--- src/rtl/step_sequencer.sv ---
// Stepper-motor phase sequencer: emits a 2-bit coil-phase index that advances
// once every `period` clocks for `step_count` steps, with abort and done pulse.
module step_sequencer #(
  parameter int CNT_W = 16,
  parameter int PER_W = 16
) (
  input  logic             clk,
  input  logic             reset_n,
  input  logic             start,
  input  logic             dir,
  input  logic [CNT_W-1:0] step_count,
  input  logic [PER_W-1:0] period,
  input  logic             abort,
  output logic [3:0]       phase,
  output logic             busy,
  output logic             done,
  output logic [CNT_W-1:0] remaining
);

  typedef enum logic [1:0] {
    S_IDLE,
    S_RUN,
    S_FIN
  } state_e;

  state_e           state_q,     state_d;
  logic [1:0]       phase_q,     phase_d;
  logic [CNT_W-1:0] remaining_q, remaining_d;
  logic [PER_W-1:0] timer_q,     timer_d;
  logic [PER_W-1:0] period_q,    period_d;
  logic             dir_q,       dir_d;

  logic [PER_W-1:0] period_eff;
  logic             step_due;

  assign period_eff = (period == '0) ? PER_W'(1) : period;
  assign step_due   = (timer_q == PER_W'(1));

  // NOTE: every signal driven here gets its hold value first, so no path through
  // the case statement leaves a variable unassigned and no latch is inferred.
  always_comb begin
    state_d     = state_q;
    phase_d     = phase_q;
    remaining_d = remaining_q;
    timer_d     = timer_q;
    period_d    = period_q;
    dir_d       = dir_q;

    unique case (state_q)
      S_IDLE: begin
        if (start) begin
          if (step_count != '0) begin
            dir_d       = dir;
            period_d    = period_eff;
            timer_d     = period_eff;
            remaining_d = step_count;
            state_d     = S_RUN;
          end else begin
            remaining_d = '0;
            state_d     = S_FIN;
          end
        end
      end

      S_RUN: begin
        // Abort takes priority over a step falling due on the same edge.
        if (abort) begin
          state_d = S_FIN;
        end else if (step_due) begin
          phase_d = dir_q ? phase_q + 2'd1 : phase_q - 2'd1;
          if (remaining_q != '0) begin
            remaining_d = remaining_q - CNT_W'(1);
          end
          if (remaining_q <= CNT_W'(1)) begin
            timer_d = '0;
            state_d = S_FIN;
          end else begin
            timer_d = period_q;
          end
        end else if (timer_q != '0) begin
          timer_d = timer_q - PER_W'(1);
        end
      end

      S_FIN: begin
        state_d = S_IDLE;
      end

      default: begin
        state_d = S_IDLE;
      end
    endcase
  end

  // NOTE: state registers use non-blocking assignments so every flop samples
  // the pre-edge value of its neighbours, independent of statement order.
  always_ff @(posedge clk or negedge reset_n) begin
    if (!reset_n) begin
      state_q     <= S_IDLE;
      phase_q     <= 2'd0;
      remaining_q <= '0;
      timer_q     <= '0;
      period_q    <= PER_W'(1);
      dir_q       <= 1'b1;
    end else begin
      state_q     <= state_d;
      phase_q     <= phase_d;
      remaining_q <= remaining_d;
      timer_q     <= timer_d;
      period_q    <= period_d;
      dir_q       <= dir_d;
    end
  end

  assign phase     = {2'b00, phase_q};
  assign busy      = (state_q == S_RUN);
  assign done      = (state_q == S_FIN);
  assign remaining = remaining_q;

endmodule

--- config.mk ---
export PLATFORM = asap7
export DESIGN_NAME = step_sequencer
export DESIGN_NICKNAME = d
export VERILOG_FILES = /design/src/rtl/step_sequencer.sv
export SDC_FILE = /design/constraint.sdc
export NUM_CORES = 1
export LEC_CHECK = 0
export ABC_AREA = 1
export BUFFER_PORTS_ARGS = -buffer_cell BUFx2_ASAP7_75t_R
export CELL_PAD_IN_SITES_DETAIL_PLACEMENT = 0
export CELL_PAD_IN_SITES_GLOBAL_PLACEMENT = 2
export CORE_UTILIZATION = 39
export CORNER = BC
export CTS_BUF_LIST = BUFx8_ASAP7_75t_R
export DETAILED_ROUTE_END_ITERATION = 8
export MAX_ROUTING_LAYER = M5
export PLACE_DENSITY = 0.83
export SLEW_MARGIN = 20
export SYNTH_ARGS = -nofsm -noshare
export SYNTH_HDL_FRONTEND = slang
export SYNTH_SLANG_ARGS = --single-unit
--- constraint.sdc ---
# times in ps, capacitances in fF
create_clock -name clk -period 270 [get_ports clk]
set_clock_uncertainty 5 [all_clocks]
set_input_delay 40.5 -clock clk [delete_from_list [all_inputs] [get_ports clk]]
set_output_delay 40.5 -clock clk [all_outputs]
set_load 0.5 [all_outputs]
--- asap7_excerpts/config.mk ---
# Some lines of asap7/config.mk
# The design's config.mk overrides what is set with ?=.
export DONT_USE_CELLS          = *x1p*_ASAP7* *xp*_ASAP7*
export DONT_USE_CELLS          += SDF* ICG*
export MIN_ROUTING_LAYER       ?= M2
export MIN_CLK_ROUTING_LAYER   ?= M4
export MAX_ROUTING_LAYER       ?= M7
--- asap7_excerpts/tech.lef ---
# Some lines of asap7/lef/asap7_tech_1x_201209.lef
LAYER M1
  TYPE ROUTING ;
  DIRECTION VERTICAL ;
  PITCH 0.036 ;
  WIDTH 0.018 ;
END M1
LAYER M2
  TYPE ROUTING ;
  DIRECTION HORIZONTAL ;
  WIDTH 0.018 ;
  PITCH 0.045 0.036 ;
END M2
LAYER M3
  TYPE ROUTING ;
  DIRECTION VERTICAL ;
  PITCH 0.036 ;
  WIDTH 0.018 ;
END M3
LAYER M4
  TYPE ROUTING ;
  DIRECTION HORIZONTAL ;
  PITCH 0.048 ;
  WIDTH 0.024 ;
END M4
LAYER M5
  TYPE ROUTING ;
  DIRECTION VERTICAL ;
  PITCH 0.048 ;
  WIDTH 0.024 ;
END M5
LAYER M6
  TYPE ROUTING ;
  DIRECTION HORIZONTAL ;
  PITCH 0.064 ;
  WIDTH 0.032 ;
END M6
LAYER M7
  TYPE ROUTING ;
  DIRECTION VERTICAL ;
  PITCH 0.064 ;
  WIDTH 0.032 ;
  TYPE ROUTING ;
  DIRECTION VERTICAL ;
END M7
# Some lines of asap7/lef/asap7sc7p5t_28_R_1x_220121a.lef
SITE asap7sc7p5t
  CLASS CORE ;
  SIZE 0.054 BY 0.270 ;
END asap7sc7p5t
--- asap7_excerpts/setRC.tcl ---
# Some lines of asap7/setRC.tcl
# kohm/um and fF/um, for estimates until the routed wires are extracted.
set_layer_rc -layer M2 -resistance 4.62311E-02 -capacitance 1.84542E-01
set_layer_rc -layer M3 -resistance 3.63251E-02 -capacitance 1.53955E-01
set_layer_rc -layer M4 -resistance 2.03083E-02 -capacitance 1.89434E-01
set_layer_rc -layer M5 -resistance 1.93005E-02 -capacitance 1.71593E-01
set_layer_rc -layer M6 -resistance 1.18619E-02 -capacitance 1.76146E-01
set_layer_rc -layer M7 -resistance 1.25311E-02 -capacitance 1.47030E-01
set_wire_rc -signal -resistance 3.23151E-02 -capacitance 1.73323E-01
set_wire_rc -clock -resistance 5.13971E-02 -capacitance 1.44549E-01
--- asap7_excerpts/cells.lib ---
/* An excerpt, not the whole library; the values are those that the flow read. Cells: for some kinds
   of gate, the type with the most instances after synthesis (run 1). It also covers part of the
   worst setup path after synthesis (run 1). Delay tables are given for some arcs of that path.
   Further tables are examples, with their first few index points only. All files have the units and
   conditions of the first. Other cells, attributes and tables are omitted. */
/* asap7/lib/NLDM/asap7sc7p5t_AO_RVT_FF_nldm_211120.lib.gz */
library (asap7sc7p5t_AO_RVT_FF_nldm_211120) {
  delay_model : table_lookup;
  capacitive_load_unit (1,ff);
  leakage_power_unit : "1pW";
  time_unit : "1ps";
  voltage_unit : "1V";
  input_threshold_pct_fall : 50;
  input_threshold_pct_rise : 50;
  nom_temperature : 0;
  nom_voltage : 0.77;
  output_threshold_pct_fall : 50;
  output_threshold_pct_rise : 50;
  slew_lower_threshold_pct_fall : 10;
  slew_lower_threshold_pct_rise : 10;
  slew_upper_threshold_pct_fall : 90;
  slew_upper_threshold_pct_rise : 90;
  operating_conditions (PVT_0P77V_0C) {
    process : 1;
    temperature : 0;
    voltage : 0.77;
  }
  cell (AO21x1_ASAP7_75t_R) {
    area : 0.08748;
    leakage_power () {
      value : 82.0151;
    }
    pin (Y) {
      direction : output;
      function : "(A1 * A2) + (B)";
    }
    pin (A1) {
      direction : input;
      capacitance : 0.620008;
      rise_capacitance : 0.620008;
      fall_capacitance : 0.611597;
    }
    pin (A2) {
      direction : input;
      capacitance : 0.634173;
      rise_capacitance : 0.634173;
      fall_capacitance : 0.634001;
    }
    pin (B) {
      direction : input;
      capacitance : 0.634463;
      rise_capacitance : 0.626818;
      fall_capacitance : 0.634463;
    }
  }
}
/* asap7/lib/NLDM/asap7sc7p5t_INVBUF_RVT_FF_nldm_220122.lib.gz */
library (asap7sc7p5t_INVBUF_RVT_FF_nldm_211120) {
  lu_table_template (delay_template_7x7_x1) {
    variable_1 : input_net_transition;
    variable_2 : total_output_net_capacitance;
  }
  cell (INVx2_ASAP7_75t_R) {
    area : 0.05832;
    pin (Y) {
      direction : output;
      function : "!A";
      timing () {
        related_pin : "A";
        timing_sense : negative_unate;
        timing_type : combinational;
        cell_fall (delay_template_7x7_x1) {
          index_1 ("5, 10, 20, 40, 80, 160, 320");
          index_2 ("1.44, 2.88, 5.76, 11.52, 23.04, 46.08, 92.16");
          values ( \
            "4.47426, 6.20442, 9.5891, 16.3103, 29.6125, 56.3383, 109.688", \
            "5.5889, 7.70026, 11.1566, 17.8942, 31.1912, 57.9566, 111.218", \
            "7.02784, 9.84565, 14.151, 21.0103, 34.3626, 60.9401, 114.352", \
            "8.81972, 12.6278, 18.3764, 26.9845, 40.8532, 67.3162, 120.692", \
            "10.8972, 15.9492, 23.5895, 35.3561, 52.8341, 80.2448, 133.61", \
            "13.0908, 19.7824, 30.0078, 45.5245, 69.041, 104.484, 160.105", \
            "14.6247, 23.7224, 37.5652, 58.4144, 90.0868, 136.842, 207.862" \
          );
        }
      }
    }
    pin (A) {
      direction : input;
      capacitance : 1.32045;
      rise_capacitance : 1.31949;
      fall_capacitance : 1.32045;
    }
  }
}
/* asap7/lib/NLDM/asap7sc7p5t_OA_RVT_FF_nldm_211120.lib.gz */
library (asap7sc7p5t_OA_RVT_FF_nldm_211120) {
  cell (OAI21x1_ASAP7_75t_R) {
    area : 0.11664;
    leakage_power () {
      value : 91.5746;
    }
    pin (Y) {
      direction : output;
      function : "(!A1 * !A2) + (!B)";
    }
    pin (A1) {
      direction : input;
      capacitance : 1.23921;
      rise_capacitance : 1.23921;
      fall_capacitance : 1.22492;
    }
    pin (A2) {
      direction : input;
      capacitance : 1.07892;
      rise_capacitance : 1.07761;
      fall_capacitance : 1.07892;
    }
    pin (B) {
      direction : input;
      capacitance : 1.37889;
      rise_capacitance : 1.37827;
      fall_capacitance : 1.37889;
    }
  }
}
/* asap7/lib/NLDM/asap7sc7p5t_SIMPLE_RVT_FF_nldm_211120.lib.gz */
library (asap7sc7p5t_SIMPLE_RVT_FF_nldm_250407) {
  lu_table_template (delay_template_7x7) {
    variable_1 : input_net_transition;
    variable_2 : total_output_net_capacitance;
  }
  cell (NAND2x1_ASAP7_75t_R) {
    area : 0.08748;
    cell_leakage_power : 73.0228;
    leakage_power () {
      value : 73.0228;
    }
    pin (Y) {
      direction : output;
      function : "(!A) + (!B)";
    }
    pin (A) {
      direction : input;
      capacitance : 1.07898;
      rise_capacitance : 1.07898;
      fall_capacitance : 1.04531;
    }
    pin (B) {
      direction : input;
      capacitance : 1.08055;
      rise_capacitance : 1.07894;
      fall_capacitance : 1.08055;
    }
  }
  cell (NOR2x1_ASAP7_75t_R) {
    area : 0.08748;
    cell_leakage_power : 45.8729;
    leakage_power () {
      value : 45.8729;
    }
    pin (Y) {
      direction : output;
      function : "(!A * !B)";
      timing () {
        related_pin : "A";
        timing_sense : negative_unate;
        timing_type : combinational;
        cell_fall (delay_template_7x7) {
          index_1 ("5, 10, 20, 40, 80, 160, 320");
          index_2 ("0.72, 1.44, 2.88, 5.76, 11.52, 23.04, 46.08");
          values ( \
            "6.96654, 8.75091, 12.1944, 18.948, 32.341, 59.0431, 112.399", \
            "8.47459, 10.2766, 13.7406, 20.5226, 33.9263, 60.629, 113.963", \
            "10.7685, 13.0528, 16.8839, 23.7075, 37.1277, 63.8568, 117.242", \
            "13.8616, 16.8677, 21.8466, 29.9675, 43.6113, 70.3589, 123.718", \
            "18.0619, 21.9238, 28.4973, 39.1519, 55.9191, 83.3349, 136.721", \
            "23.8376, 28.8276, 37.3514, 51.4132, 73.4674, 107.691, 162.808", \
            "31.9482, 38.4618, 49.5851, 67.7862, 96.8577, 141.957, 211.3" \
          );
        }
      }
    }
    pin (A) {
      direction : input;
      capacitance : 1.08944;
      rise_capacitance : 1.05275;
      fall_capacitance : 1.08944;
    }
    pin (B) {
      direction : input;
      capacitance : 1.10419;
      rise_capacitance : 1.10419;
      fall_capacitance : 1.10223;
    }
  }
}
/* asap7/lib/NLDM/asap7sc7p5t_SEQ_RVT_FF_nldm_220123.lib */
library (asap7sc7p5t_SEQ_RVT_FF_nldm_220123) {
  power_lut_template (passive_power_template_7x1) {
    variable_1 : input_transition_time;
  }
  cell (DFFASRHQNx1_ASAP7_75t_R) {
    area : 0.37908;
    leakage_power () {
      value : 190.671;
    }
    pin (QN) {
      direction : output;
      function : "IQN";
    }
    pin (CLK) {
      direction : input;
      capacitance : 0.503152;
      rise_capacitance : 0.503152;
      fall_capacitance : 0.502958;
      internal_power () {
        when : "(!D * !RESETN * !SETN * !QN)";
        rise_power (passive_power_template_7x1) {
          index_1 ("5, 10");
          values ( \
            "0.3345, 0.32966" \
          );
        }
      }
    }
    pin (D) {
      direction : input;
      capacitance : 0.623429;
      rise_capacitance : 0.623429;
      fall_capacitance : 0.620511;
    }
    pin (RESETN) {
      direction : input;
      capacitance : 0.802909;
      rise_capacitance : 0.802909;
      fall_capacitance : 0.800303;
    }
    pin (SETN) {
      direction : input;
      capacitance : 1.16446;
      rise_capacitance : 1.16211;
      fall_capacitance : 1.16446;
    }
    ff (IQN,IQNN) {
      clear : "!SETN";
      clocked_on : "CLK";
      next_state : "!D";
      preset : "!RESETN";
    }
  }
}
Use of the excerpt's cells after synthesis (run 1)
{"cell": "NOR2x1", "n": 72, "area_um2": 6.299}
{"cell": "AO21x1", "n": 58, "area_um2": 5.074}
{"cell": "DFFASRHQNx1", "n": 53, "area_um2": 20.091}
{"cell": "NAND2x1", "n": 53, "area_um2": 4.636}
{"cell": "OAI21x1", "n": 47, "area_um2": 5.482}
{"cell": "INVx2", "n": 3, "area_um2": 0.175}
{"cell": "other types (27)", "n": 182, "area_um2": 18.035}
{"cell": "total", "n": 468, "area_um2": 59.793}

Worst setup path after synthesis (run 1), arc by arc
Ideal clock, no wire load.
{"block": "synth_launch", "path_kind": "reg2reg", "launch_clk_at_ps": 0.0}
{"cell": "DFFASRHQNx1", "pins": "CLK -> QN", "edge_in_out": "rise -> fall", "input_transition_ps": 0.0, "output_load_fF": 3.74, "arc_delay_ps": 48.1}
{"cell": "NAND2x1", "pins": "A -> Y", "edge_in_out": "fall -> rise", "input_transition_ps": 30.9, "output_load_fF": 3.51, "arc_delay_ps": 23.9}
{"cell": "NOR2x1", "pins": "B -> Y", "edge_in_out": "rise -> fall", "input_transition_ps": 30.2, "output_load_fF": 3.21, "arc_delay_ps": 18.7}
{"cell": "NAND2x2", "pins": "A -> Y", "edge_in_out": "fall -> rise", "input_transition_ps": 23.4, "output_load_fF": 6.65, "arc_delay_ps": 21.0}
{"cell": "INVx2", "pins": "A -> Y", "edge_in_out": "rise -> fall", "input_transition_ps": 27.6, "output_load_fF": 1.66, "arc_delay_ps": 8.2}
{"cell": "NAND2x1", "pins": "A -> Y", "edge_in_out": "fall -> rise", "input_transition_ps": 10.0, "output_load_fF": 1.05, "arc_delay_ps": 10.3}
{"cell": "NOR2x1", "pins": "A -> Y", "edge_in_out": "rise -> fall", "input_transition_ps": 12.1, "output_load_fF": 3.46, "arc_delay_ps": 15.8}
{"cell": "NOR2x2", "pins": "B -> Y", "edge_in_out": "fall -> rise", "input_transition_ps": 22.2, "output_load_fF": 9.31, "arc_delay_ps": 21.8}
{"cell": "BUFx12f", "pins": "A -> Y", "edge_in_out": "rise -> rise", "input_transition_ps": 32.7, "output_load_fF": 12.23, "arc_delay_ps": 20.0}
{"cell": "OAI21x1", "pins": "B -> Y", "edge_in_out": "rise -> fall", "input_transition_ps": 11.5, "output_load_fF": 1.22, "arc_delay_ps": 9.2}
{"cell": "OAI21x1", "pins": "A1 -> Y", "edge_in_out": "fall -> rise", "input_transition_ps": 14.2, "output_load_fF": 0.62, "arc_delay_ps": 9.9}
{"block": "synth_capture", "arrival_time_ps": 207.0, "t_required_ps": 249.9, "path_slack_ps": 42.9}

==> results of run 1 <==
==> cell type report <==
class | instances | share of cell area, %
Clock inverter | 3 | 0.294
Tie cell | 55 | 3.46
Timing Repair Buffer | 73 | 8.26
Clock buffer | 5 | 1.26
Sequential cell | 53 | 28.9
Multi-Input combinational cell | 351 | 51.2
Tap cell | 90 | 3.78
Inverter | 42 | 2.83
==> kinds of logic after synthesis <==
logic type	Yosys count	synth area share, %
and+or+nand+nor	201	32.0
xor gates and xnor gates	16	4.29
AOI/OAI and AO/OA	134	23.2
buffers and inverters	62	6.71
other	2	0.146
DFF	53	33.6
==> where the power goes <==
part | internal [mW] | leakage [nW] | switching, mW
registers | 0.499 | 6.14 | 0.159
logic | 0.620 | 28.3 | 0.775
clock network | 0.0896 | 0.892 | 0.109
==> layer usage <==
metal / vias to the layer above / track usage, % / share of wire, %
M6: 0 / - / 0
M5: 0 / 2.01 / 2.9
M3: 165 / 16.3 / 51
M4: 42 / 1.99 / 5.2
M1: 1688 / - / -
M2: 2409 / 18.0 / 41
M7: - / - / 0
==> metrics by stage <==
| step | setup WS, ps | hold slack (ps) |
|---|---|---|
| CTS | 25.8 | 2.79 |
| detailed placement | 27.9 | 42.5 |
| global route | 13.4 | 2.28 |
| finish | 23.8 | 2.95 |
| global placement | 31.3 | 43.1 |
| floorplan | 42.9 | 9.71 |
==> cells in the mapped netlist, drive strengths merged <==
cell       count  area share, %
NOR2          76             12
NAND2         59            9.2
AO21          58            8.5
DFFASRHQN     53             34
OAI21         47            9.2
INV           42            3.3
AND2          26            3.8
AOI21         20            3.9
BUF           20            3.4
XOR2          13            3.5
OR2           10            1.6
AND3           8            1.2
NAND3          8            2.1
OA21           7            1.2
OR4            6            1.0
AND4           5           0.85
XNOR2          3           0.80
NOR3           2           0.54
AO32           1           0.20
AOI211         1           0.29
OR3            1           0.15
TIEHI          1          0.073
TIELO          1          0.073
==> worst max-delay path, cell delays in order, from the launching register on <==
cell and delay (ps):
DFFASRHQNx1 54, NAND2x1 17, NOR2x1 20, NAND3x1 22, OAI21x1 15, NOR2x1 19
NOR2x2 25, BUFx6f 24, OR2x2 20, OAI21x1 6
==> registers in the layout (all words and copies together) (netlist names) <==
register   flops
dir_q          1
period_q      16
phase_q        2
remaining     16
state_q        2
timer_q       16
==> cells in the final DEF (no fill, tap or decap), types with 4 or more instances in the layout <==
cell,n
OA21x2,7
NAND2x1,53
AOI21x1,20
INVx2,4
TIEHIx1,53
BUFx8,5
OAI21x1,47
XOR2x2,13
NAND2x2,6
AO21x1,58
NAND3x1,8
NOR2x2,4
INVx1,37
BUFx3,14
DFFASRHQNx1,53
NOR2x1,72
BUFx2,56
AND4x1,5
AND2x2,26
AND3x1,8
OR2x2,9
OR4x1,6
==> worst min-delay path by stage <==
stage,startpoint,end,slack (ps),cells after the start
after CTS,reset_n,period_q[6],3,1
final,reset_n,period_q[6],3,1
after global placement,timer_q[9],timer_q[9],43,2
after detailed placement,timer_q[9],timer_q[9],42,2
after global routing,reset_n,period_q[6],2,1
after floorplan,reset_n,dir_q,10,0
==> results.yml, run 1 <==
status:
  status: "completed"
clocking:
  cts_setup_buffers: 0
  numCtsBuffers: 5
  cts_buffer_depth: 2
  cts-htree-levels: 2
  clock_sinks: 53
  clkLatencyLatePin_ps: 40
  cts_tree: "built"
  cts_resized: 0
  clk_pin_slew_ps: 15
  ctsHoldBuffers: 0
  cts-root-buf: "BUFx8"
power_and_ir_drop:
  max-vdd-ir-drop_uv: 6420
  p_leak_nw: 35.3
  power-per-cell-area_nw_per_um2: 32400
  p_total_mw: 2.25
detailed_routing:
  drt-total-wl_um: 1280
  dr.first_iter.drc_count: 75
  drc: 0
  wire_per_inst_um: 1.90
  dr_wl_m3_um: 646
  drtPass1Iterations: 4
  ant_nets: 0
  via_per_inst: 6.40
  drt-m2-wl_um: 528
  vias: 4304
  wl_m4_um: 66
timing:
  finalCritPeriodShare_pct: 91.2
  finalHoldViolCount: 0
  relSlewSlack_pct: 70.0
  drv_slew: 0
  fin_tns_setup_ps: 0
  fin_crit_ps: 246
  fmax_mhz: 4060
  rsz0062_at_grt: "no"
  tightest_slew_ps: 96.1
  finalSetupViolCount: 0
critical_path:
  r2r-end: "timer_q[1]"
  rrSetupSlack_ps: 24
  crit_required_ps: 290
  cp-start-kind: "register"
  endpoint: "timer_q[1]"
  r2r-start: "timer_q[10]"
  cp.arrival_ps: 266
  rr_worst_depth: 9
  critical_path_class: "reg2reg"
  crit_start: "timer_q[10]"
  end_kind: "register"
  path_max_fanout: 10
cells_and_area:
  drive_above_1_share_pct: 26.6
  final_area_um2: 69.5
  diodes: 0
  regArea_um2: 20.1
  multi_input_area_um2: 35.6
  nets: 618
  post-route-util_pct: 46.5
  fillerInstances: 834
  synthToLayoutAreaGrowth_pct: 16.3
  final_cells: 672
place:
  dp_hpwl_um: 986
  dp_cells: 664
  place.gp.congestion: 0.585
  port_buffers: 56
  place_area_um2: 68.4
worst_hold_path:
  hold_path_class: "in2async"
yosys:
  ys_seq_elements: 53
  yosysWarnings: 1
  synthCells: 468
  synth_seq_area_share_pct: 33.6
  ys_types: 33
  syn_area_per_cell_um2: 0.128
  synth.cell_area_um2: 59.8
global_route:
  grt_start_max_net_pins: 35
  grt_overflow_total: 0
  grt_pass1_wl_um: 2100
  grt_pass1_vias: 4248
  grtUsageTotal_pct: 10.3
floorplan:
  rows: 45
  floorplan.die_area_um2: 207
  io_pins: 59
  start_util_pct: 40.0
  die_h_um: 14.4
  core_area_um2: 150
  die_w_um: 14.4
run:
  maxCapViolCount: 0
No activity file was read; power rests on OpenSTA's default activity.
==> inputs of run 2 (changes only) <==
--- a/config.mk
+++ b/config.mk
@@ -9,12 +9,12 @@
 export BUFFER_PORTS_ARGS = -buffer_cell BUFx2_ASAP7_75t_R
 export CELL_PAD_IN_SITES_DETAIL_PLACEMENT = 0
 export CELL_PAD_IN_SITES_GLOBAL_PLACEMENT = 2
-export CORE_UTILIZATION = 39
+export CORE_UTILIZATION = 42
 export CORNER = BC
 export CTS_BUF_LIST = BUFx8_ASAP7_75t_R
 export DETAILED_ROUTE_END_ITERATION = 8
 export MAX_ROUTING_LAYER = M5
-export PLACE_DENSITY = 0.83
+export PLACE_DENSITY = 0.88
 export SLEW_MARGIN = 20
 export SYNTH_ARGS = -nofsm -noshare
 export SYNTH_HDL_FRONTEND = slang
==> constraint.sdc (replaced) <==
# times in ps, capacitances in fF
create_clock -name clk -period 290 [get_ports clk]
set_clock_uncertainty 5 [all_clocks]
set_input_delay 43.5 -clock clk [delete_from_list [all_inputs] [get_ports clk]]
set_output_delay 43.5 -clock clk [all_outputs]
set_load 0.5 [all_outputs]
==> results.yml, run 2 (synthesis gave the netlist of run 1 again) <==
timing:
  fin_tns_setup_ps: 0
  finalSetupViolCount: 0
  tightest_slew_ps: 105
  drv_slew: 0
  finalHoldViolCount: 0
  relSlewSlack_pct: 67.1
  finalCritPeriodShare_pct: 89.6
  fin_crit_ps: 260
  fmax_mhz: 3850
  rsz0062_at_grt: "no"
global_route:
  grtUsageTotal_pct: 10.6
  grt_start_max_net_pins: 35
  grt_pass1_wl_um: 2030
  grt_overflow_total: 0
  grt_pass1_vias: 4127
clocking:
  clock_sinks: 53
  numCtsBuffers: 5
  cts-htree-levels: 2
  clkLatencyLatePin_ps: 39
  cts_buffer_depth: 2
  cts-root-buf: "BUFx8"
  ctsHoldBuffers: 0
  cts_setup_buffers: 0
  cts_resized: 0
  clk_pin_slew_ps: 15
  cts_tree: "built"
cells_and_area:
  synthToLayoutAreaGrowth_pct: 15.2
  diodes: 0
  layout_common_cells: "NOR2x1, AO21x1, BUFx2"
  layout_commonest_cell: "NOR2x1"
  final_cells: 662
  drive_above_1_share_pct: 25.9
  nets: 612
floorplan:
  die_h_um: 13.9
  floorplan.die_area_um2: 194
  start_util_pct: 43.4
  core_area_um2: 138
  io_pins: 59
  die_w_um: 13.9
  rows: 43
place:
  place.gp.congestion: 0.598
  port_buffers: 56
  dp_hpwl_um: 954
  dp_cells: 654
critical_path:
  critPathSlowestCell: "DFFASRHQNx1"
  path_max_fanout: 15
  cp-start-kind: "register"
  end_kind: "register"
  crit_top_cell: "NOR2x1"
  critical_path_class: "reg2reg"
  path_cells: "NAND2x1 -> NOR2x1 -> AND2x2 -> AND4x1 -> NOR2x2 -> BUFx3 -> NOR2x1 -> AO21x1"
  crit_required_ps: 311
  worst-path-buf-inv: 1
  cp.arrival_ps: 280
  path_delay_family: "simple AND/OR/NAND/NOR gates"
  max_stage_delay_ps: 59
detailed_routing:
  via_per_inst: 6.44
  vias: 4265
  drc: 0
  dr.first_iter.drc_count: 42
  drtPass1Iterations: 4
  ant_nets: 0
  wire_per_inst_um: 1.88
  drt-total-wl_um: 1240
status:
  status: "completed"
power_and_ir_drop:
  power-per-cell-area_nw_per_um2: 30200
  p_leak_nw: 34.8
  max-vdd-ir-drop_uv: 8410
run:
  maxCapViolCount: 0
worst_hold_path:
  hold_path_class: "in2reg"
run 2: metal layers:
metal / share of wire [%] / wire, µm / GRT usage, % / vias up
M1: - / - / - / 1676
M2: 42 / 527 / 19.4 / 2360
M3: 49 / 604 / 16.2 / 188
M4: 5.9 / 73 / 2.07 / 41
M5: 3.0 / 37 / 2.12 / 0
M6: 0 / 0 / - / 0
M7: 0 / 0 / - / -
run 2: per-stage QoR:
step	hold slack, ps	instance area (µm²)	util (%)	setup WS, ps	total power [mW]
final	11.5	68.9	49.9	30.3	2.08
after global routing	10.1	68.9	49.9	22.9	2.17
after CTS	10.7	68.9	49.9	33.5	2.10
after detailed placement	43.4	67.7	49.1	35.5	1.90
after global placement	42.8	67.7	49.1	38.3	1.89
after floorplan	12.7	62.1	-	62.9	1.75
run 2: power by group:
| part | total [mW] | switching (mW) | internal [mW] |
|---|---|---|---|
| registers | 0.623 | 0.158 | 0.465 |
| logic | 1.26 | 0.704 | 0.560 |
| clock network | 0.197 | 0.0987 | 0.0979 |
| total | 2.08 | 0.961 | 1.12 |
run 2: final timing paths:
| check | depth (start not counted) | slack, ps | start | to |
|---|---|---|---|---|
| worst max-delay path | 8 | 30 | remaining[8] | remaining[2] |
| worst min-delay path | 2 | 11 | dir | dir_q |
| worst max register to register | 8 | 30 | remaining[8] | remaining[2] |
| worst min register to register | 1 | 43 | remaining[5] | remaining[5] |
| max in group asynchronous | 2 | 208 | reset_n | state_q[0] |
| min in group asynchronous | 1 | 12 | reset_n | timer_q[7] |
run 2: cell type report:
cell class | instances | area [µm²]
clock buffer | 6 | 1.05
tap | 86 | 2.51
multi-input combinational | 351 | 35.6
inverter | 42 | 1.97
fill | 829 | 69.0
tie | 55 | 2.41
timing repair buffer | 67 | 5.10
sequential | 53 | 20.1
clock inverter | 2 | 0.160
